Note: the PDK is modified. The flow below ran on IHP SG13G2 with a modified .lib file, in which the cells' delays, pin capacitances and power were randomly rescaled. The results are therefore not those of the original IHP SG13G2. The other PDK files (.lef, .gds, wire RC) are unchanged.

File: config.mk
export PLATFORM = ihp-sg13g2
export DESIGN_NAME = cs_address_sequencer
export DESIGN_NICKNAME = d
export VERILOG_FILES = /design/src/rtl/cs_address_sequencer.sv
export SDC_FILE = /design/constraint.sdc
export NUM_CORES = 1
export LEC_CHECK = 0
export BUFFER_PORTS_ARGS = -buffer_cell sg13g2_buf_4
export CAP_MARGIN = 40
export CORE_MARGIN = 25
export CORE_UTILIZATION = 55
export CTS_BUF_LIST = sg13g2_buf_4 sg13g2_buf_8
export CTS_CLUSTER_DIAMETER = 150
export DETAILED_ROUTE_END_ITERATION = 16
export HOLD_SLACK_MARGIN = 0.05
export LIB_FILES = /design/modified/sg13g2_stdcell_typ_1p20V_25C.lib
export PLACE_DENSITY_LB_ADDON = 0.25
export SKIP_CTS_REPAIR_TIMING = 1
export SLEW_MARGIN = 20
export SYNTH_ARGS = -nofsm -noshare
export SYNTH_HDL_FRONTEND = slang
export SYNTH_SLANG_ARGS = --single-unit
export TNS_END_PERCENT = 10
File: constraint.sdc
create_clock -name CS_ADDRESS_SEQUENCER_CLOCK_50 -period 3.3 [get_ports CS_ADDRESS_SEQUENCER_CLOCK_50]
set_input_delay 0.165 -clock CS_ADDRESS_SEQUENCER_CLOCK_50 [delete_from_list [all_inputs] [get_ports CS_ADDRESS_SEQUENCER_CLOCK_50]]
set_output_delay 0.165 -clock CS_ADDRESS_SEQUENCER_CLOCK_50 [all_outputs]
set_load 0.01 [all_outputs]
File: src/rtl/cs_address_sequencer.sv
// Control-store address sequencer: holds the current microinstruction address and
// selects the next one (increment, flag/IR branch, opcode decode), stalling on memory access.
module cs_address_sequencer #(
    parameter int unsigned DATAWIDTH_JUMPADDRESS = 11,
    parameter int unsigned DATAWIDTH_CONDITION   = 3,
    parameter int unsigned DATAWIDTH_IR          = 32,
    parameter logic [DATAWIDTH_JUMPADDRESS-1:0] RESET_ADDRESS = 11'd0,
    parameter logic [DATAWIDTH_JUMPADDRESS-1:0] TRAP_ADDRESS  = 11'd2046,
    parameter int unsigned TIMEOUT_CYCLES        = 16,
    parameter int unsigned TIMER_WIDTH           = 5
) (
    input  logic                             CS_ADDRESS_SEQUENCER_CLOCK_50,
    input  logic                             CS_ADDRESS_SEQUENCER_ResetInHigh_In,
    input  logic [DATAWIDTH_CONDITION-1:0]   CS_ADDRESS_SEQUENCER_Condition_InBus,
    input  logic [DATAWIDTH_JUMPADDRESS-1:0] CS_ADDRESS_SEQUENCER_JumpAddress_InBus,
    input  logic                             CS_ADDRESS_SEQUENCER_RD_In,
    input  logic                             CS_ADDRESS_SEQUENCER_WRMain_In,
    input  logic                             CS_ADDRESS_SEQUENCER_MemAck_In,
    input  logic [3:0]                       CS_ADDRESS_SEQUENCER_PSR_InBus,
    input  logic [DATAWIDTH_IR-1:0]          CS_ADDRESS_SEQUENCER_IR_InBus,
    output logic [DATAWIDTH_JUMPADDRESS-1:0] CS_ADDRESS_SEQUENCER_CSAddress_OutBus,
    output logic                             CS_ADDRESS_SEQUENCER_Advance_Out,
    output logic                             CS_ADDRESS_SEQUENCER_MemWait_Out,
    output logic                             CS_ADDRESS_SEQUENCER_Timeout_Out
);

    localparam logic [DATAWIDTH_CONDITION-1:0] CondInc    = 3'b000;
    localparam logic [DATAWIDTH_CONDITION-1:0] CondN      = 3'b001;
    localparam logic [DATAWIDTH_CONDITION-1:0] CondZ      = 3'b010;
    localparam logic [DATAWIDTH_CONDITION-1:0] CondV      = 3'b011;
    localparam logic [DATAWIDTH_CONDITION-1:0] CondC      = 3'b100;
    localparam logic [DATAWIDTH_CONDITION-1:0] CondIr13   = 3'b101;
    localparam logic [DATAWIDTH_CONDITION-1:0] CondJump   = 3'b110;
    localparam logic [DATAWIDTH_CONDITION-1:0] CondDecode = 3'b111;

    localparam logic [DATAWIDTH_JUMPADDRESS-1:0] AddrOne   = 1;
    localparam logic [TIMER_WIDTH-1:0]           TimerOne  = 1;
    localparam logic [TIMER_WIDTH-1:0]           TimerLast = TIMER_WIDTH'(TIMEOUT_CYCLES - 1);

    typedef enum logic {
        StRun,
        StWait
    } state_e;

    state_e                           state_q, state_d;
    logic [DATAWIDTH_JUMPADDRESS-1:0] addr_q, addr_d;
    logic [TIMER_WIDTH-1:0]           timer_q, timer_d;
    logic                             timeout_q, timeout_d;
    logic                             mem_wait_q, mem_wait_d;
    logic                             advance;

    logic [DATAWIDTH_JUMPADDRESS-1:0] inc_addr;
    logic [DATAWIDTH_JUMPADDRESS-1:0] jump_addr;
    logic [DATAWIDTH_JUMPADDRESS-1:0] decode_addr;
    logic [DATAWIDTH_JUMPADDRESS-1:0] next_addr;
    logic [10:0]                      decode_raw;
    logic                             flag_n, flag_z, flag_v, flag_c;
    logic                             mem_req;
    logic                             mem_ack;
    logic                             unused_ir;

    assign flag_n  = CS_ADDRESS_SEQUENCER_PSR_InBus[3];
    assign flag_z  = CS_ADDRESS_SEQUENCER_PSR_InBus[2];
    assign flag_v  = CS_ADDRESS_SEQUENCER_PSR_InBus[1];
    assign flag_c  = CS_ADDRESS_SEQUENCER_PSR_InBus[0];
    assign mem_req = CS_ADDRESS_SEQUENCER_RD_In | CS_ADDRESS_SEQUENCER_WRMain_In;
    assign mem_ack = CS_ADDRESS_SEQUENCER_MemAck_In;

    assign inc_addr  = addr_q + AddrOne;
    assign jump_addr = CS_ADDRESS_SEQUENCER_JumpAddress_InBus;

    // Opcode dispatch: op (IR[31:30]) and op3 (IR[24:19]) pick a 4-word slot in the upper half.
    assign decode_raw  = {1'b1, CS_ADDRESS_SEQUENCER_IR_InBus[31:30],
                          CS_ADDRESS_SEQUENCER_IR_InBus[24:19], 2'b00};
    assign decode_addr = DATAWIDTH_JUMPADDRESS'(decode_raw);

    assign unused_ir = ^{CS_ADDRESS_SEQUENCER_IR_InBus[29:25], CS_ADDRESS_SEQUENCER_IR_InBus[18:14],
                         CS_ADDRESS_SEQUENCER_IR_InBus[12:0]};

    always_comb begin
        next_addr = inc_addr;
        case (CS_ADDRESS_SEQUENCER_Condition_InBus)
            CondInc:    next_addr = inc_addr;
            CondN:      next_addr = flag_n ? jump_addr : inc_addr;
            CondZ:      next_addr = flag_z ? jump_addr : inc_addr;
            CondV:      next_addr = flag_v ? jump_addr : inc_addr;
            CondC:      next_addr = flag_c ? jump_addr : inc_addr;
            CondIr13:   next_addr = CS_ADDRESS_SEQUENCER_IR_InBus[13] ? jump_addr : inc_addr;
            CondJump:   next_addr = jump_addr;
            CondDecode: next_addr = decode_addr;
            default:    next_addr = inc_addr;
        endcase
    end

    always_comb begin
        state_d   = state_q;
        addr_d    = addr_q;
        timer_d   = timer_q;
        timeout_d = timeout_q;
        advance   = 1'b0;
        case (state_q)
            StRun: begin
                if (!mem_req || mem_ack) begin
                    addr_d  = next_addr;
                    advance = 1'b1;
                end else begin
                    // The issuing cycle already counts toward the timeout.
                    timer_d = TimerOne;
                    state_d = StWait;
                end
            end
            StWait: begin
                // An ack in the final cycle beats the trap.
                if (mem_ack) begin
                    addr_d  = next_addr;
                    advance = 1'b1;
                    timer_d = '0;
                    state_d = StRun;
                end else if (timer_q == TimerLast) begin
                    addr_d    = TRAP_ADDRESS;
                    timeout_d = 1'b1;
                    timer_d   = '0;
                    state_d   = StRun;
                end else begin
                    timer_d = timer_q + TimerOne;
                end
            end
            default: begin
                state_d = StRun;
                timer_d = '0;
            end
        endcase
        mem_wait_d = (state_d == StWait);
    end

    always_ff @(posedge CS_ADDRESS_SEQUENCER_CLOCK_50) begin
        if (CS_ADDRESS_SEQUENCER_ResetInHigh_In) begin
            state_q    <= StRun;
            addr_q     <= RESET_ADDRESS;
            timer_q    <= '0;
            timeout_q  <= 1'b0;
            mem_wait_q <= 1'b0;
        end else begin
            state_q    <= state_d;
            addr_q     <= addr_d;
            timer_q    <= timer_d;
            timeout_q  <= timeout_d;
            mem_wait_q <= mem_wait_d;
        end
    end

    assign CS_ADDRESS_SEQUENCER_CSAddress_OutBus = addr_q;
    assign CS_ADDRESS_SEQUENCER_Advance_Out      = advance;
    assign CS_ADDRESS_SEQUENCER_MemWait_Out      = mem_wait_q;
    assign CS_ADDRESS_SEQUENCER_Timeout_Out      = timeout_q;

endmodule

File: ihp-sg13g2_excerpts/config.mk
# Excerpt of ihp-sg13g2/config.mk
# The design's config.mk overrides what is set with ?=.
export DONT_USE_CELLS += \
sg13g2_lgcp_1 \
sg13g2_sighold \
sg13g2_slgcp_1 \
sg13g2_dfrbp_2
export IO_PLACER_V ?= Metal2
export IO_PLACER_H ?= Metal3
export CORE_MARGIN ?= 17.5
export PLACE_DENSITY ?= 0.65
export MIN_ROUTING_LAYER    ?= Metal2
export MAX_ROUTING_LAYER    ?= Metal5
File: ihp-sg13g2_excerpts/tech.lef
# Excerpt of ihp-sg13g2/lef/sg13g2_tech.lef
LAYER Metal1
  TYPE ROUTING ;
  DIRECTION HORIZONTAL ;
  PITCH 0.42 ;
  WIDTH 0.16 ;
END Metal1
LAYER Metal2
  TYPE ROUTING ;
  DIRECTION VERTICAL ;
  PITCH 0.48 ;
  WIDTH 0.20 ;
END Metal2
LAYER Metal3
  TYPE ROUTING ;
  DIRECTION HORIZONTAL ;
  PITCH 0.42 ;
  WIDTH 0.20 ;
END Metal3
LAYER Metal4
  TYPE ROUTING ;
  DIRECTION VERTICAL ;
  PITCH 0.48 ;
  WIDTH 0.20 ;
END Metal4
LAYER Metal5
  TYPE ROUTING ;
  DIRECTION HORIZONTAL ;
  PITCH 0.42 ;
  WIDTH 0.20 ;
END Metal5
# Excerpt of ihp-sg13g2/lef/sg13g2_stdcell.lef
SITE CoreSite
  CLASS CORE ;
  SIZE 0.48 BY 3.78 ;
END CoreSite
File: ihp-sg13g2_excerpts/setRC.tcl
# Excerpt of ihp-sg13g2/setRC.tcl
# kohm/um and pF/um, for estimates until the routed wires are extracted.
set_layer_rc -layer Metal2 -resistance 2.53519E-03 -capacitance 1.69121E-04
set_layer_rc -layer Metal3 -resistance 1.54329E-03 -capacitance 1.82832E-04
set_layer_rc -layer Metal4 -resistance 6.31424E-04 -capacitance 1.66454E-04
set_layer_rc -layer Metal5 -resistance 6.84051E-04 -capacitance 8.57431E-05
set_wire_rc -signal -resistance 2.07259E-03 -capacitance 1.73072E-04
set_wire_rc -clock -resistance 2.48603E-03 -capacitance 1.44812E-04
File: ihp-sg13g2_excerpts/modified/cells.lib
/* Modified .lib (not the original IHP SG13G2 values) */
/* An excerpt, not the whole library; the values are the modified ones that the flow read. Cells:
   for some kinds of gate, the type with the most total area after synthesis of run 1. It also
   covers part of the worst setup path after layout of run 1. Some of that path's arcs have their
   delay table, with only the index points near the path's slews and loads. Where several tables fit
   an arc's edges, the slowest sets its delay; tables that set no delay on this path are left out.
   Further tables are examples, with their first few index points only. Other cells, attributes and
   tables are omitted. */
/* /design/modified/sg13g2_stdcell_typ_1p20V_25C.lib (modified) */
library (sg13g2_stdcell_typ_1p20V_25C) {
  delay_model : table_lookup;
  capacitive_load_unit (1,pf);
  leakage_power_unit : "1pW";
  time_unit : "1ns";
  voltage_unit : "1V";
  input_threshold_pct_fall : 50;
  input_threshold_pct_rise : 50;
  nom_voltage : 1.2;
  output_threshold_pct_fall : 50;
  output_threshold_pct_rise : 50;
  slew_lower_threshold_pct_fall : 20;
  slew_lower_threshold_pct_rise : 20;
  slew_upper_threshold_pct_fall : 80;
  slew_upper_threshold_pct_rise : 80;
  power_lut_template (POWER_7x7ds1) {
    variable_1 : input_transition_time;
    variable_2 : total_output_net_capacitance;
  }
  lu_table_template (TIMING_DELAY_7x7ds1) {
    variable_1 : input_net_transition;
    variable_2 : total_output_net_capacitance;
  }
  power_lut_template (passive_POWER_7x1ds1) {
    variable_1 : input_transition_time;
  }
  cell (sg13g2_a221oi_1) {
    area : 14.5152;
    cell_leakage_power : 115.235;
    pin (Y) {
      direction : "output";
      function : "!((A1*A2)+(B1*B2)+C1)";
      timing () {
        related_pin : "A1";
        timing_sense : negative_unate;
        timing_type : combinational;
        cell_rise (TIMING_DELAY_7x7ds1) {
          index_1 ("0.0186, 0.0966");
          index_2 ("0.001, 0.0234");
          values ( \
            "0.0715493, 0.205925", \
            "0.0905418, 0.226326" \
          );
        }
      }
      internal_power () {
        related_pin : "C1";
        rise_power (POWER_7x7ds1) {
          index_1 ("0.0186, 0.0966");
          index_2 ("0.001, 0.0234");
          values ( \
            "0.00246615, 0.00267292", \
            "0.00237133, 0.00251477" \
          );
        }
      }
    }
    pin (A1) {
      direction : "input";
      capacitance : 0.00302588;
    }
    pin (A2) {
      direction : "input";
      capacitance : 0.00306252;
    }
    pin (B1) {
      direction : "input";
      capacitance : 0.00298302;
    }
    pin (B2) {
      direction : "input";
      capacitance : 0.003081;
    }
    pin (C1) {
      direction : "input";
      capacitance : 0.00291302;
    }
  }
  cell (sg13g2_and2_1) {
    area : 9.072;
    cell_leakage_power : 77.0616;
    pin (X) {
      direction : "output";
      function : "(A*B)";
    }
    pin (A) {
      direction : "input";
      capacitance : 0.00221203;
    }
    pin (B) {
      direction : "input";
      capacitance : 0.00220642;
    }
  }
  cell (sg13g2_and4_2) {
    area : 16.3296;
    pin (X) {
      direction : "output";
      function : "(A*B*C*D)";
      timing () {
        related_pin : "D";
        timing_sense : positive_unate;
        timing_type : combinational;
        cell_rise (TIMING_DELAY_7x7ds1) {
          index_1 ("0.0186, 0.0966");
          index_2 ("0.001, 0.0468, 0.078");
          values ( \
            "0.17135, 0.27228, 0.320731", \
            "0.200532, 0.301842, 0.350614" \
          );
        }
      }
    }
    pin (A) {
      direction : "input";
      capacitance : 0.00206509;
    }
    pin (B) {
      direction : "input";
      capacitance : 0.00216854;
    }
    pin (C) {
      direction : "input";
      capacitance : 0.00216664;
    }
    pin (D) {
      direction : "input";
      capacitance : 0.00217248;
    }
  }
  cell (sg13g2_buf_16) {
    area : 45.36;
    cell_leakage_power : 1468.51;
    pin (X) {
      direction : "output";
      function : "A";
      timing () {
        related_pin : "A";
        timing_sense : positive_unate;
        timing_type : combinational;
        cell_rise (TIMING_DELAY_7x7ds1) {
          index_1 ("0.0186, 0.0966, 0.174");
          index_2 ("0.001, 0.3744, 0.624");
          values ( \
            "0.0593278, 0.137739, 0.184443", \
            "0.0992266, 0.178903, 0.225509", \
            "0.125108, 0.20692, 0.25332" \
          );
        }
      }
    }
    pin (A) {
      direction : "input";
      capacitance : 0.0136399;
    }
  }
  cell (sg13g2_dfrbpq_1) {
    area : 48.9888;
    cell_leakage_power : 505.411;
    pin (Q) {
      direction : "output";
      function : "IQ";
      timing () {
        related_pin : "CLK";
        timing_sense : non_unate;
        timing_type : rising_edge;
        cell_rise (TIMING_DELAY_7x7ds1) {
          index_1 ("0.0186, 0.0966, 0.174");
          index_2 ("0.001, 0.0234, 0.039");
          values ( \
            "0.132865, 0.188323, 0.225141", \
            "0.164801, 0.220747, 0.257664", \
            "0.186619, 0.242462, 0.27937" \
          );
        }
      }
    }
    pin (CLK) {
      direction : "input";
      capacitance : 0.00235423;
      internal_power () {
        rise_power (passive_POWER_7x1ds1) {
          index_1 ("0.0186, 0.0966, 0.174");
          values ( \
            "0.00673855, 0.0065029, 0.00651901" \
          );
        }
      }
    }
    pin (D) {
      direction : "input";
      capacitance : 0.00120668;
    }
    pin (RESET_B) {
      direction : "input";
      capacitance : 0.00432366;
    }
    ff (IQ,IQN) {
      clear : "RESET_B'";
      clocked_on : "CLK";
      next_state : "D";
    }
  }
  cell (sg13g2_inv_1) {
    area : 5.4432;
    cell_leakage_power : 56.7029;
    pin (Y) {
      direction : "output";
      function : "!(A)";
      timing () {
        related_pin : "A";
        timing_sense : negative_unate;
        timing_type : combinational;
        cell_rise (TIMING_DELAY_7x7ds1) {
          index_1 ("0.0186, 0.0966");
          index_2 ("0.001, 0.0234");
          values ( \
            "0.0127501, 0.0526361", \
            "0.0246967, 0.078975" \
          );
        }
      }
    }
    pin (A) {
      direction : "input";
      capacitance : 0.00312552;
    }
  }
  cell (sg13g2_mux2_1) {
    area : 18.144;
    cell_leakage_power : 115.779;
    pin (X) {
      direction : "output";
      function : "(!S*A0)+(S*A1)";
      timing () {
        related_pin : "A0";
        timing_sense : positive_unate;
        timing_type : combinational;
        cell_rise (TIMING_DELAY_7x7ds1) {
          index_1 ("0.0186, 0.0966, 0.174");
          index_2 ("0.001, 0.0234");
          values ( \
            "0.0443246, 0.0839456", \
            "0.0642493, 0.104057", \
            "0.0778078, 0.118117" \
          );
        }
      }
    }
    pin (A0) {
      direction : "input";
      capacitance : 0.00272494;
    }
    pin (A1) {
      direction : "input";
      capacitance : 0.00282692;
    }
    pin (S) {
      direction : "input";
      capacitance : 0.0049493;
    }
  }
  cell (sg13g2_nand2_1) {
    area : 7.2576;
    cell_leakage_power : 56.0595;
    pin (Y) {
      direction : "output";
      function : "!(A*B)";
    }
    pin (A) {
      direction : "input";
      capacitance : 0.00320338;
    }
    pin (B) {
      direction : "input";
      capacitance : 0.00330571;
    }
  }
  cell (sg13g2_nand4_1) {
    area : 10.8864;
    pin (Y) {
      direction : "output";
      function : "!(A*B*C*D)";
      timing () {
        related_pin : "D";
        timing_sense : negative_unate;
        timing_type : combinational;
        cell_fall (TIMING_DELAY_7x7ds1) {
          index_1 ("0.0186, 0.0966");
          index_2 ("0.001, 0.0234, 0.039");
          values ( \
            "0.0829563, 0.26089, 0.383439", \
            "0.108794, 0.289985, 0.412895" \
          );
        }
      }
    }
    pin (A) {
      direction : "input";
      capacitance : 0.00318684;
    }
    pin (B) {
      direction : "input";
      capacitance : 0.00334148;
    }
    pin (C) {
      direction : "input";
      capacitance : 0.00336227;
    }
    pin (D) {
      direction : "input";
      capacitance : 0.00332927;
    }
  }
  cell (sg13g2_nor2_1) {
    area : 7.2576;
    cell_leakage_power : 55.5587;
    pin (Y) {
      direction : "output";
      function : "!(A+B)";
    }
    pin (A) {
      direction : "input";
      capacitance : 0.00340556;
    }
    pin (B) {
      direction : "input";
      capacitance : 0.00326935;
    }
  }
  cell (sg13g2_nor2b_1) {
    area : 9.072;
    pin (Y) {
      direction : "output";
      function : "!(A+!B_N)";
      timing () {
        related_pin : "B_N";
        timing_sense : positive_unate;
        timing_type : combinational;
        cell_rise (TIMING_DELAY_7x7ds1) {
          index_1 ("0.0186, 0.0966");
          index_2 ("0.001, 0.0234");
          values ( \
            "0.0524801, 0.148335", \
            "0.0769632, 0.172999" \
          );
        }
      }
    }
    pin (A) {
      direction : "input";
      capacitance : 0.0032743;
    }
    pin (B_N) {
      direction : "input";
      capacitance : 0.00253784;
    }
  }
  cell (sg13g2_o21ai_1) {
    area : 9.072;
    cell_leakage_power : 77.2504;
    pin (Y) {
      direction : "output";
      function : "!((A1+A2)*B1)";
      timing () {
        related_pin : "A1";
        timing_sense : negative_unate;
        timing_type : combinational;
        cell_rise (TIMING_DELAY_7x7ds1) {
          index_1 ("0.0186, 0.0966");
          index_2 ("0.001, 0.0234");
          values ( \
            "0.0401049, 0.134176", \
            "0.057209, 0.153619" \
          );
        }
      }
      internal_power () {
        related_pin : "B1";
        rise_power (POWER_7x7ds1) {
          index_1 ("0.0186, 0.0966, 0.174");
          index_2 ("0.001, 0.0234");
          values ( \
            "0.00136365, 0.00177718", \
            "0.00124016, 0.00158713", \
            "0.00135955, 0.00147065" \
          );
        }
      }
    }
    pin (A1) {
      direction : "input";
      capacitance : 0.00306811;
    }
    pin (A2) {
      direction : "input";
      capacitance : 0.00303995;
    }
    pin (B1) {
      direction : "input";
      capacitance : 0.00292076;
    }
  }
  cell (sg13g2_or3_1) {
    area : 12.7008;
    cell_leakage_power : 119.485;
    pin (X) {
      direction : "output";
      function : "(A+B+C)";
      timing () {
        related_pin : "A";
        timing_sense : positive_unate;
        timing_type : combinational;
        cell_rise (TIMING_DELAY_7x7ds1) {
          index_1 ("0.0186, 0.0966");
          index_2 ("0.001, 0.0234");
          values ( \
            "0.045835, 0.0938599", \
            "0.0748638, 0.123169" \
          );
        }
      }
    }
    pin (A) {
      direction : "input";
      capacitance : 0.00194567;
    }
    pin (B) {
      direction : "input";
      capacitance : 0.00189572;
    }
    pin (C) {
      direction : "input";
      capacitance : 0.00180231;
    }
  }
  cell (sg13g2_tiehi) {
    area : 7.2576;
    cell_leakage_power : 48.7755;
    pin (L_HI) {
      direction : "output";
      function : "1";
    }
  }
  cell (sg13g2_xor2_1) {
    area : 14.5152;
    cell_leakage_power : 142.309;
    pin (X) {
      direction : "output";
      function : "(A^B)";
      timing () {
        related_pin : "B";
        timing_sense : positive_unate;
        timing_type : combinational;
        when : "!A";
        cell_fall (TIMING_DELAY_7x7ds1) {
          index_1 ("0.0966, 0.174, 0.3294");
          index_2 ("0.001, 0.0234, 0.039");
          values ( \
            "0.0942295, 0.146609, 0.176422", \
            "0.112084, 0.165781, 0.195951", \
            "0.137396, 0.193714, 0.223941" \
          );
        }
      }
    }
    pin (A) {
      direction : "input";
      capacitance : 0.00563036;
    }
    pin (B) {
      direction : "input";
      capacitance : 0.0050329;
    }
  }
}
(results with the modified .lib)
* Cells and area after synthesis of run 1, for the excerpt's cell types *
cells by type
  cell type         number  area of all instances (sq um)
  dfrbpq_1          18      881.8
  o21ai_1           23      208.7
  a221oi_1          12      174.2
  nor2_1            17      123.4
  mux2_1            6       108.9
  nor2b_1           12      108.9
  and2_1            9       81.6
  inv_1             10      54.4
  nand2_1           7       50.8
  buf_16            1       45.4
  nand4_1           3       32.7
  xor2_1            2       29.0
  or3_1             2       25.4
  and4_2            1       16.3
  tiehi             1       7.3
  other types (15)  58      582.2
  all cells         182     2,530.9

* Worst setup path after layout of run 1, arc by arc *
Extracted parasitics: loads include the wires, and delays are computed at the effective capacitance, not at the whole load.

launch
  path kind = register to register
  clock arrival at the launching flip-flop = 0.1835 ns

arcs
  cell type  pins    transitions  wire delay to the input (ns)  input transition (ns)  load capacitance (pF)  cell delay (ns)  output arrival (ns)
  dfrbpq_1   CLK->Q  rise->rise   0.0000                        0.0373                 0.0374                 0.2287           0.4122
  and4_1     B->X    rise->rise   0.0009                        0.1334                 0.0136                 0.2199           0.6331
  and4_2     D->X    rise->rise   0.0002                        0.0805                 0.0236                 0.2443           0.8776
  nand4_1    D->Y    rise->fall   0.0003                        0.0828                 0.0116                 0.1897           1.0676
  xor2_1     B->X    fall->fall   0.0001                        0.1607                 0.0050                 0.1186           1.1864
  o21ai_1    A1->Y   fall->rise   0.0000                        0.0607                 0.0052                 0.0674           1.2538
  nor2b_1    B_N->Y  rise->rise   0.0001                        0.0530                 0.0027                 0.0706           1.3245

end of the path
  arrival time = 1.3245 ns
  data required time = 3.3955 ns
  slack = 2.0710 ns

(results with the modified .lib)
==> results of run 1 <==
-- flip-flops by register name (all words and copies together) (netlist names) --
register                               count
CS_ADDRESS_SEQUENCER_CSAddress_OutBus     11
timer_q                                    5
CS_ADDRESS_SEQUENCER_MemWait_Out           1
CS_ADDRESS_SEQUENCER_Timeout_Out           1
-- power breakdown --
group | internal, mW | total, mW | switching [mW]
Combinational | 0.0473 | 0.104 | 0.0566
Sequential | 0.191 | 0.202 | 0.0111
Clock | 0.0563 | 0.103 | 0.0467
Total | 0.294 | 0.409 | 0.114
-- logic make-up (layout without fill, tap and decap cells) --
logic type      after synthesis  after routing  synth area share [%]
xor+xnor                      3              3                  1.72
compound gates               66             66                  28.0
buf+inv                      19             71                  6.45
other cells                   1             18                 0.287
simple gates                 69             69                  24.4
flops                        18             18                  34.8
mux                           6              6                  4.30
-- layout by cell type, fill, tap and decap left out --
cell type  count
and2_1         9
or2_2          1
nand2_1        7
or2_1          1
and4_1         1
tiehi         18
buf_4         52
dfrbpq_1      18
nor3_1         4
nand2b_1       4
nor4_1         1
a21oi_1       16
xnor2_1        1
nor2b_1       12
nand4_1        3
a22oi_1        6
and3_1         1
inv_1         10
o21ai_1       23
or3_1          2
a221oi_1      12
xor2_1         2
nand3_1        4
mux2_1         6
and4_2         1
a21o_1         9
nor2_1        17
nand3b_1       1
buf_1          9
-- cell type report --
cell class,count,area (µm²),area share (%)
Inverter,10,54.4,1.62
Clock buffer,7,102,3.02
Timing Repair Buffer,54,719,21.3
Sequential cell,18,882,26.2
Multi-Input combinational cell,144,1480,43.9
Tie cell,18,131,3.88
-- metal layers --
layer,vias to the layer above,global-route usage [%]
Metal2,706,16.2
Metal3,80,9.87
Metal4,4,0.134
Metal1,796,-
Metal5,-,0
-- final timing paths --
| kind | start | end | cells after the start |
|---|---|---|---|
| worst max-delay path | CS_ADDRESS_SEQUENCER_CSAddress_OutBus[1]$_SDFFE_PP0P_ | CS_ADDRESS_SEQUENCER_CSAddress_OutBus[10]$_SDFFE_PP0P_ | 6 |
| worst min-delay path | CS_ADDRESS_SEQUENCER_ResetInHigh_In | timer_q[0]$_SDFFE_PP0P_ | 2 |
| worst max register to register | CS_ADDRESS_SEQUENCER_CSAddress_OutBus[1]$_SDFFE_PP0P_ | CS_ADDRESS_SEQUENCER_CSAddress_OutBus[10]$_SDFFE_PP0P_ | 6 |
| worst min register to register | CS_ADDRESS_SEQUENCER_Timeout_Out$_SDFFE_PP0P_ | CS_ADDRESS_SEQUENCER_Timeout_Out$_SDFFE_PP0P_ | 2 |
==> run summary, run 1 <==
The post-detailed-placement half-perimeter wirelength is 5260 µm. The time the worst path needs with I/O delays and setup came out at between 1 and 1.5 ns. The die covers approximately 14000 µm². The number of diodes added for antenna fixing came out at 0. The worst hold margin is 0.113 ns. Measured against its own limit, the worst slew margin works out to between 80% and 90%.

Setup repair after global routing left no endpoint under its margin. The slowest stage of the critical path belongs to the cell and4_2. The pre-antenna-repair detailed-routing pass consisted of 4 iterations. Cells fill between 70% and 80% of the core in the end. The netlist area before placement is 2530 µm². The sum of buffers and inverters on the critical path came out at 0. The number of standard cells in the final layout excluding fillers came out at 251.

The power per cell area came out at ~120 nW/µm². The number of global-route vias before repair came out at roughly 1.5k. The fraction of final layout cells with drive strength greater than 1 came out at ~22%. The top achievable clock speed came out at a little over 800 MHz. The layout overhead on the synthesized area is 33.0%.

The number of levels the H-tree was split into came out at 2. The power consumption is 409 µW. The count of endpoints failing setup in the final report is 0. Across all register-to-register paths, the minimum setup slack is around 2.1 ns. The worst clock skew on the final layout is a little over 0.008 ns.

Global routing finished with a remaining overflow of 0. The final setup TNS came out at 0 ns. The flow ran to the end, and the final reports show no timing, DRC or antenna violations.

The worst ir drop on vdd came out at ~0.0028 V. The number of buffers created by CTS came out at 5. The global placer's final weighted congestion is a little over 0.5. The detailed router used layers up to and including Metal5.

The category of the worst setup path capture point is a flop. The final hold violation count is 0. Port buffering added 45 buffers. The sequential cell area fraction in the yosys report is between 30% and 40%.

The setup slack of the critical path after layout came out at 2.07 ns. The number of placement rows came out at 17. The DRC marker count from the first detailed-route iteration came out at 128. The initial antenna violation count came out at 0. Across the run, the number of max-cap violations was 0. The cell family with the largest share of critical-path delay is simple AND/OR/NAND/NOR gates. The later pin in the worst-skew pair is clocked with a latency of approximately 0.19 ns. Data arrives at the worst endpoint at 1.32 ns. Wire segments on Metal4 add up to around 350 µm in the final route. The tree is rooted in a buf_4. The remaining antenna violation count came out at 0. At the worst endpoint, the required time is about 3.4 ns. Counting every instance in the synthesized netlist gives approximately 180. The maximum number of pins on one net before global-route repair is 9.

The worst hold path belongs to the class input port to flop. The number of fill cells came out at slightly below 200. Clock-pin slew was measured on the worst setup and hold paths at roughly 0.05 ns. The largest driver fanout on the critical path is 8.

The first-pass GRT wire length is around 10000 µm. The number of tap cells inserted came out at 0. Traced cell by cell, the critical path runs through and4_1, and4_2, nand4_1, xor2_1, o21ai_1, nor2b_1.

Dividing the detail-routed wire length by the instance count gives between 20 and 30 µm. In this run the mean area of a mapped cell was 13.9 µm². Counting instances in the post-synthesis netlist gives the leading cell types as o21ai_1, dfrbpq_1, nor2_1. After detailed routing, the total wire length is around 6300 µm. The count of different cell masters after synthesis is 30. The die width is ~120 µm. In this run the vertical extent of the chip is about 120 µm.

The commonest register cell after synthesis is dfrbpq_1. The largest total area in the synthesized netlist belongs to dfrbpq_1. The maximum cell stage delay along the critical path came out at about 0.24 ns. After detailed routing, the number of vias per cell comes to 6.32.

The analysis attributes to cell leakage a power of between 70 and 80 nW. The total length of routed Metal3 wires is ~2700 µm. In this run the deepest clock path goes through 2 buffers. STA classifies the critical path startpoint as a flop.

The number of register bits inferred by synthesis came out at 18. The max-fanout violation count is 0. The vias after detailed routing came out at ~1.6k. The core region area is roughly 4300 µm². The worst setup path category is flop to flop.

The total routing resource utilization after global routing came out at under 10%. The number of DRC violations after detailed routing came out at 0. The area share of the largest cell type after synthesis is around a third. The final instance area is approximately 3400 µm².

The number of cells in the design after placement came out at between 200 and 250. The instance area at placement is 3260 µm². In the final routing, the length of wire on Metal2 measures around 3200 µm. In the finished design, the share of the clock period the worst path needs comes to 37.2%. Yosys attributes the largest share of cell area to dfrbpq_1, o21ai_1, a221oi_1. The post-place setup slack came out at 1.96 ns. The net count reported at finish is 306. The slew at the pin with the worst max-slew slack is roughly 0.27 ns. The number of slew-limit violations in the final report came out at 0. The TritonCTS clock tree is built.

The total clock sinks came out at 18. For this configuration, the core starts out at a cell density of 58.6%. The number of placed I/O pins is 69. The count of warnings emitted by yosys came out at 1.

In the post-synthesis netlist, the cell with the most instances is o21ai_1.
Power figures use the tool's default switching activity.
==> run 2, diff against run 1 <==
--- a/config.mk
+++ b/config.mk
@@ -7,8 +7,9 @@
 export LEC_CHECK = 0
 export BUFFER_PORTS_ARGS = -buffer_cell sg13g2_buf_4
 export CAP_MARGIN = 40
+export CORE_ASPECT_RATIO = 0.7
 export CORE_MARGIN = 25
-export CORE_UTILIZATION = 55
+export CORE_UTILIZATION = 46
 export CTS_BUF_LIST = sg13g2_buf_4 sg13g2_buf_8
 export CTS_CLUSTER_DIAMETER = 150
 export DETAILED_ROUTE_END_ITERATION = 16
==> constraint.sdc (replaced) <==
create_clock -name CS_ADDRESS_SEQUENCER_CLOCK_50 -period 1 [get_ports CS_ADDRESS_SEQUENCER_CLOCK_50]
set_input_delay 0.05 -clock CS_ADDRESS_SEQUENCER_CLOCK_50 [delete_from_list [all_inputs] [get_ports CS_ADDRESS_SEQUENCER_CLOCK_50]]
set_output_delay 0.05 -clock CS_ADDRESS_SEQUENCER_CLOCK_50 [all_outputs]
set_load 0.01 [all_outputs]
(results with the modified .lib)
==> run 2 against run 1 <==
Compared with the run above: die area rose by 12%; critical endpoint unchanged; via count down 0.25%; clock power grew to 3.6 times the previous value; largest cell class unchanged; the flow now finishes with violations (negative setup slack); setup slack lost 2.1 ns.
==> run summary, run 2 (synthesized netlist as in run 1, its figures left out) <==
The worst-skew pair later-pin latency is 0.20 ns (about the same). The die width is 139 µm (+18%). The worst hold margin was 0.0657 ns (-0.0469 ns). The total iterations of the first detailed-routing run is 4 (unchanged). The internal power was 1.02 mW (+250%). The power per cell area came out at 385 nW/µm² (+220%). The kind of start point of the critical path is a flop. The combinational power share came to 27.4% (+2.0 points).

The total detailed-routing wirelength was 6420 µm (+2.3%). The number of levels the H-tree was split into came out at 2 (unchanged). The die extent in y came to 112 µm (-4.9%). The total length of routed Metal3 wires came out at 3000 µm (+12%). The total clock sinks is 18 (unchanged). The length of routed wiring on Metal2 is 3310 µm (+2.6%). The total routing resource utilization after global routing was 5.67% (-0.68 points).

The vias after detailed routing came to 1582 (-0.25%). The TritonCTS clock tree is built. The sequential share of power came out at 46.4% (-2.9 points). The number of DRC violations after detailed routing is 0 (unchanged). The maximum cell stage delay along the critical path came out at 0.20 ns (-0.04 ns). The remaining antenna violation count is 0 (unchanged). The fraction of final layout cells with drive strength greater than 1 came to 21.6% (+0.069 points).

The worst hold path begins at CS_ADDRESS_SEQUENCER_JumpAddress_InBus[0]. The count of endpoints failing setup in the final report came to 3 (+3). The number of maximum-capacitance constraint violations came out at 0 (unchanged).

The period utilization is 107% (+70 points). The mean number of vias per cell is 5.69 (-9.9%). Setup repair after global routing could not meet its margin everywhere. The maximum buffer depth of the clock tree is 2 (unchanged).

The total congestion overflow after global routing was 0 (unchanged). The worst hold path cell count came out at 5 (+3). The global placer's final weighted congestion came out at 0.510 (-0.89%). The Metal4 wire length came to 105 µm (-70%). The number of flip-flops in the largest register came out at 11 (unchanged).

The largest driver fanout on the critical path is 3 (-5). The number of cells in the design after placement is 259 (+6.1%). The initial antenna violation count came out at 0 (unchanged). The number of standard cells in the final layout excluding fillers is 278 (+11%). The slack of the worst reg-to-reg path came out at -0.07 ns (-2.14 ns). The time the worst path needs with I/O delays and setup is 1.07 ns (-0.160 ns). The endpoint arrival time on the critical path was 1.17 ns (-0.15 ns).

The proportion of total power due to net switching is 27.5% (-0.51 points). The end of the worst hold path is CS_ADDRESS_SEQUENCER_CSAddress_OutBus[0]$_SDFFE_PP0P_. The core region area came out at 5310 µm² (+23%). The maximum number of pins on one net before global-route repair came to 9 (unchanged).

The top achievable clock speed is 935 MHz (+15%). In this run the critical register-to-register path is captured at CS_ADDRESS_SEQUENCER_CSAddress_OutBus[10]$_SDFFE_PP0P_. The number of global-route vias before repair came out at 1646 (+6.3%). The total of buffers placed on input and output ports came out at 45 (unchanged).

The standby leakage power came out at 111 nW (+54%). The critical path goes through and4_1, and4_2, nand4_1, xor2_1, o21ai_1, nor2b_2. The remaining max-slew budget at the tightest pin came out at 90.0% (+0.62 points). The layout overhead on the synthesized area came out at 44.3%. The first-pass GRT wire length was 9880 µm (-1.4%). Leaving out fill and tap cells, the most frequent cell in the layout is buf_4. The type of the most critical hold path is input port to flop. The DRC marker count from the first detailed-route iteration came out at 75 (-41%). The worst setup path is of the flop to flop kind. For this design, the slowest cell found on the critical path is and4_2. The clock share of power came out at 26.3% (+1.1 points). The worst register-to-register path begins at CS_ADDRESS_SEQUENCER_CSAddress_OutBus[0]$_SDFFE_PP0P_. The top cell types in the final layout, fill and taps aside, are buf_4, buf_1, o21ai_1.

The data required time at the worst endpoint is 1.10 ns (-2.30 ns). The number of buffers created by CTS is 5 (unchanged). The number of tap cells inserted came out at 0 (unchanged). The clock transition at the registers of the reported paths is 0.04 ns (about the same).

The power consumption came out at 1.41 mW (+240%). The final hold violation count is 0 (unchanged). The net count reported at finish came out at 332 (+8.5%). The worst ir drop on vdd is 0.00552 V (+100%). The worst setup path is captured at a flop. The number of slew-limit violations in the final report came out at 0 (unchanged). The path depth of the worst reg2reg path is 6 (unchanged). The setup slack of the critical path after layout is -0.0692 ns (-2.14 ns). The die footprint came out at 15500 µm² (+12%). The slew at the pin with the worst max-slew slack is 0.252 ns (-0.0155 ns).

The max-fanout violation count came out at 0 (unchanged). The post-detailed-placement half-perimeter wirelength came out at 5250 µm (about the same). The switching component of the power came out at 387 µW (+240%). The final reports fail on negative setup slack.

The number of diodes added for antenna fixing came out at 0 (unchanged). The number of fill cells came out at 287 (+49%). The worst clock skew on the final layout is 0.00438 ns (-0.00374 ns). The effective utilization at floorplan is 47.6% (-11 points). The average wire per standard cell is 23.1 µm (-7.7%). The number of placement rows came out at 16 (-1). The root buffer cell chosen for the clock tree is buf_4. The flow ran to the end, but the final reports show violations.

The number of placed I/O pins is 69 (unchanged).
==> run 2: cell count changes in the layout (fill, tap and decap cells not counted) <==
cell           delta
buf_4             +1
and2_1            -1
buf_2             +2
dfrbpq_2          +1
buf_1            +16
nor2b_1           -1
and2_2            +1
dfrbpq_1          -1
nor2b_2           +1
dlygate4sd3_1     +8
==> run 2: worst max path at each step <==
stage                                                               start                                                     end  slack [ns]  cells after the start
global route        CS_ADDRESS_SEQUENCER_CSAddress_OutBus[0]$_SDFFE_PP0P_  CS_ADDRESS_SEQUENCER_CSAddress_OutBus[10]$_SDFFE_PP0P_       -0.16                      6
CTS                 CS_ADDRESS_SEQUENCER_CSAddress_OutBus[3]$_SDFFE_PP0P_  CS_ADDRESS_SEQUENCER_CSAddress_OutBus[10]$_SDFFE_PP0P_       -0.03                      6
floorplan           CS_ADDRESS_SEQUENCER_CSAddress_OutBus[0]$_SDFFE_PP0P_  CS_ADDRESS_SEQUENCER_CSAddress_OutBus[10]$_SDFFE_PP0P_       -0.04                      7
detailed placement  CS_ADDRESS_SEQUENCER_CSAddress_OutBus[3]$_SDFFE_PP0P_   CS_ADDRESS_SEQUENCER_CSAddress_OutBus[9]$_SDFFE_PP0P_       0.001                      6
finish              CS_ADDRESS_SEQUENCER_CSAddress_OutBus[0]$_SDFFE_PP0P_  CS_ADDRESS_SEQUENCER_CSAddress_OutBus[10]$_SDFFE_PP0P_       -0.07                      6
global placement    CS_ADDRESS_SEQUENCER_CSAddress_OutBus[3]$_SDFFE_PP0P_  CS_ADDRESS_SEQUENCER_CSAddress_OutBus[10]$_SDFFE_PP0P_       0.004                      6
==> run 2: per-stage QoR <==
step / instance area [µm²] / setup TNS [ns] / worst slack [ns] / utilization, %
global placement: 3380 / 0 / 0.00410 / 63.6
finish: 3650 / -0.115 / -0.0692 / 68.8
detailed placement: 3380 / 0 / 0.00137 / 63.6
global route: 3650 / -0.371 / -0.155 / 68.8
floorplan: 2660 / -0.0377 / -0.0377 / -
CTS: 3490 / -0.0403 / -0.0251 / 65.8
==> run 2: worst max-delay path, delay by kind of cell, from the launching register on <==
family | cells | cell delay [ns]
AND/OR/NAND/NOR | 4 | 0.62
flip-flops | 1 | 0.17
XOR/XNOR | 1 | 0.12
AO/OA/AOI/OAI | 1 | 0.07
==> run 2: power by group through the flow <==
stage	Clock (mW)	Sequential [mW]	Combinational, mW
after floorplan	0	0.674	0.192
after global placement	0	0.658	0.356
after detailed placement	0	0.659	0.362
after CTS	0.383	0.652	0.364
after global routing	0.419	0.657	0.431
final	0.370	0.652	0.385
==> run 2: layout make-up <==
type	instances	area [µm²]	share of cell area [%]
flip-flops and latches	18	884	24.2
multi-input cells	144	1480	40.6
repair buffers	80	983	26.9
tie cells	18	131	3.58
clock buffers	8	116	3.18
inverters	10	54.4	1.49
==> run 2: metal layers <==
metal   GRT usage (%)  share of wire [%]
Metal2           13.2                 52
Metal3           9.87                 47
Metal4              0                1.6
Metal5              0                  0
==> run 3, diff against run 2 <==
--- a/config.mk
+++ b/config.mk
@@ -7,7 +7,6 @@
 export LEC_CHECK = 0
 export BUFFER_PORTS_ARGS = -buffer_cell sg13g2_buf_4
 export CAP_MARGIN = 40
-export CORE_ASPECT_RATIO = 0.7
 export CORE_MARGIN = 25
 export CORE_UTILIZATION = 46
 export CTS_BUF_LIST = sg13g2_buf_4 sg13g2_buf_8
(results with the modified .lib)
==> run 3 against run 2 <==
Compared with the run above: the flow still finishes with violations (negative setup slack); clock skew increased by 0.0019 ns; flip-flop and latch count unchanged; setup slack improved by 0.036 ns; largest cell class unchanged.
==> run summary, run 3 (synthesized netlist as in run 1, its figures left out) <==
The total routing resource utilization after global routing is 5.62% (-0.055 points). The number of levels the H-tree was split into was 2 (unchanged). The category of the worst setup path capture point is a flop. The worst hold path cell count is 4 (-1). The power per cell area is 378 nW/µm² (-2.0%). The instance area at placement came out at 3390 µm² (+0.32%).

The TritonCTS clock tree is built. The die footprint was 15400 µm² (-0.76%). The number of DRC violations after detailed routing came out at 0 (unchanged). The final instance area is 3660 µm² (+0.20%). The number of buffers created by CTS is 5 (unchanged). The worst-skew pair later-pin latency came out at 0.20 ns (about the same). The number of maximum-capacitance constraint violations came out at 0 (unchanged). The post-place setup slack is -0.0453 ns (-0.0467 ns). The slew at the pin with the worst max-slew slack came out at 0.205 ns (-0.0469 ns). The number of placement rows came out at 19 (+3). The kind of start point of the critical path is a flop. The DRC marker count from the first detailed-route iteration came out at 117 (+56%). The remaining antenna violation count came out at 0 (unchanged). The number of diodes added for antenna fixing was 0 (unchanged).

The vias after detailed routing came to 1584 (+0.13%). The endpoint arrival time on the critical path came out at 1.13 ns (-0.04 ns). The sequential share of power came out at 47.1% (+0.7 points). The final hold violation count is 0 (unchanged). In this run the most critical hold path is launched from CS_ADDRESS_SEQUENCER_JumpAddress_InBus[10]. The clock share of power came to 25.1% (-1.2 points). The worst hold path belongs to the class input port to flop. The total detailed-routing wirelength is 6350 µm (-1.0%).

The total congestion overflow after global routing came out at 0 (unchanged). The internal power came out at 996 µW (-2.4%). Setup repair after global routing could not meet its margin everywhere. The remaining max-slew budget at the tightest pin was 91.8% (+1.9 points).

The root buffer cell is buf_4. The length of routed wiring on Metal2 came out at 3250 µm (-1.8%). On the critical path, the stage with the largest delay is an instance of and4_1. The average wire per standard cell was 22.8 µm (-1.0%). The post-detailed-placement half-perimeter wirelength came out at 5170 µm (-1.7%). In the layout the commonest cells are buf_4, o21ai_1, buf_1.

The effective utilization at floorplan was 48.0% (+0.34 points). The setup slack of the critical path after layout is -0.0336 ns (+0.0356 ns). The time the worst path needs with I/O delays and setup is 1.03 ns (-0.0356 ns).

The period utilization is 103% (-3.6 points). The library cell used most frequently in the layout, excluding fill and tap cells, is buf_4. The worst setup path category is flop to flop. The number of global-route vias before repair came out at 1631 (-0.91%). The combinational power share is 27.8% (+0.4 points). The fraction of final layout cells with drive strength greater than 1 is 22.7% (+1.1 points). The clock transition at the registers of the reported paths came to 0.04 ns (about the same). The sum of buffers and inverters on the critical path came out at 0 (unchanged). The maximum buffer depth of the clock tree is 2 (unchanged). The cell family with the largest share of critical-path delay is simple AND/OR/NAND/NOR gates. The number of flip-flops in the largest register came to 11 (unchanged). The die width is 124 µm (-10%). The signal on the critical path passes through and4_1, and4_2, nand4_1, xor2_1, o21ai_1, nor2b_1. The data required time at the worst endpoint is 1.10 ns (about the same). The layout overhead on the synthesized area came out at 44.6%.

The total length of routed Metal3 wires was 2870 µm (-4.3%). The proportion of total power due to net switching is 27.9% (+0.43 points). The total clock sinks came out at 18 (unchanged).

The endpoint identified for the worst register-to-register timing path is CS_ADDRESS_SEQUENCER_CSAddress_OutBus[10]$_SDFFE_PP0P_. The count of endpoints failing setup in the final report is 2 (-1). The end of the worst hold path is CS_ADDRESS_SEQUENCER_CSAddress_OutBus[10]$_SDFFE_PP0P_. The path depth of the worst reg2reg path came out at 6 (unchanged). The startpoint identified for the worst register-to-register timing path is CS_ADDRESS_SEQUENCER_CSAddress_OutBus[0]$_SDFFE_PP0P_. The mean number of vias per cell came out at 5.70 (+0.13%). The initial antenna violation count came to 0 (unchanged). The net count reported at finish is 333 (+0.30%). The first-pass GRT wire length is 9680 µm (-2.0%). The total iterations of the first detailed-routing run came to 4 (unchanged). The worst ir drop on vdd came to 0.00336 V (-39%). The global placer's final weighted congestion is 0.518 (+1.4%). The max-fanout violation count was 0 (unchanged).

The worst clock skew on the final layout came out at 0.00631 ns (+0.00193 ns). The number of slew-limit violations in the final report came out at 0 (unchanged). The total of buffers placed on input and output ports is 45 (unchanged).

The worst hold margin is 0.0601 ns (-0.00562 ns). The switching component of the power is 386 µW (-0.28%). The Metal4 wire length is 206 µm (+96%). The largest driver fanout on the critical path is 2 (-1).

The slack of the worst reg-to-reg path is -0.03 ns (+0.04 ns). The maximum number of pins on one net before global-route repair is 9 (unchanged). The checks that failed: negative setup slack. The core region area is 5270 µm² (-0.72%). The maximum cell stage delay along the critical path is 0.20 ns (about the same).

The flow ran to the end, but the final reports show violations. The number of placed I/O pins is 69 (unchanged). The number of tap cells inserted is 0 (unchanged). The standby leakage power is 108 nW (-2.6%). The top achievable clock speed came out at 967 MHz (+3.4%).

The die extent in y came out at 124 µm (+11%).
[run 3: layout make-up]
class | count | area, µm²
fillers | 284 | 1610
multi-input cells | 144 | 1480
tie cells | 18 | 131
clock buffers | 7 | 102
flip-flops and latches | 18 | 884
repair buffers | 81 | 1010
inverters | 10 | 54.4
[run 3: per-stage QoR]
stage	power [mW]	TNS, ns	utilization (%)	instances
floorplan	0.866	-0.0377	-	199
global placement	1.01	-0.0804	64.3	260
detailed placement	1.02	-0.0783	64.3	260
CTS	1.37	-0.0978	66.2	267
global route	1.47	-0.238	69.4	278
finish	1.38	-0.0558	69.4	278
[run 3: power groups by stage]
stage,logic [mW],clock network (mW),registers (mW)
finish,0.384,0.347,0.650
global route,0.431,0.387,0.654
CTS,0.363,0.359,0.651
detailed placement,0.361,0,0.657
global placement,0.357,0,0.657
floorplan,0.192,0,0.674
[run 3: worst register-to-register path, delay by kind of cell (launching register included)]
family,cells,stage delay (ns)
compound gates,1,0.06
simple gates,4,0.61
xor+xnor,1,0.12
flops,1,0.16
[run 3: worst max path at each step]
stage / startpoint / endpoint / cells after the start
5_1_grt: CS_ADDRESS_SEQUENCER_CSAddress_OutBus[3]$_SDFFE_PP0P_ / CS_ADDRESS_SEQUENCER_CSAddress_OutBus[10]$_SDFFE_PP0P_ / 6
3_5_place_dp: CS_ADDRESS_SEQUENCER_CSAddress_OutBus[3]$_SDFFE_PP0P_ / CS_ADDRESS_SEQUENCER_CSAddress_OutBus[9]$_SDFFE_PP0P_ / 6
4_1_cts: CS_ADDRESS_SEQUENCER_CSAddress_OutBus[3]$_SDFFE_PP0P_ / CS_ADDRESS_SEQUENCER_CSAddress_OutBus[9]$_SDFFE_PP0P_ / 6
2_1_floorplan: CS_ADDRESS_SEQUENCER_CSAddress_OutBus[0]$_SDFFE_PP0P_ / CS_ADDRESS_SEQUENCER_CSAddress_OutBus[10]$_SDFFE_PP0P_ / 7
6_report: CS_ADDRESS_SEQUENCER_CSAddress_OutBus[0]$_SDFFE_PP0P_ / CS_ADDRESS_SEQUENCER_CSAddress_OutBus[10]$_SDFFE_PP0P_ / 6
3_3_place_gp: CS_ADDRESS_SEQUENCER_CSAddress_OutBus[3]$_SDFFE_PP0P_ / CS_ADDRESS_SEQUENCER_CSAddress_OutBus[10]$_SDFFE_PP0P_ / 6
[run 3: routing by layer]
metal | up-vias | share of wire [%] | GRT usage [%]
Metal3 | 47 | 45 | 9.58
Metal1 | 842 | - | -
Metal5 | - | 0.30 | 0
Metal2 | 693 | 51 | 13.3
Metal4 | 2 | 3.2 | 0
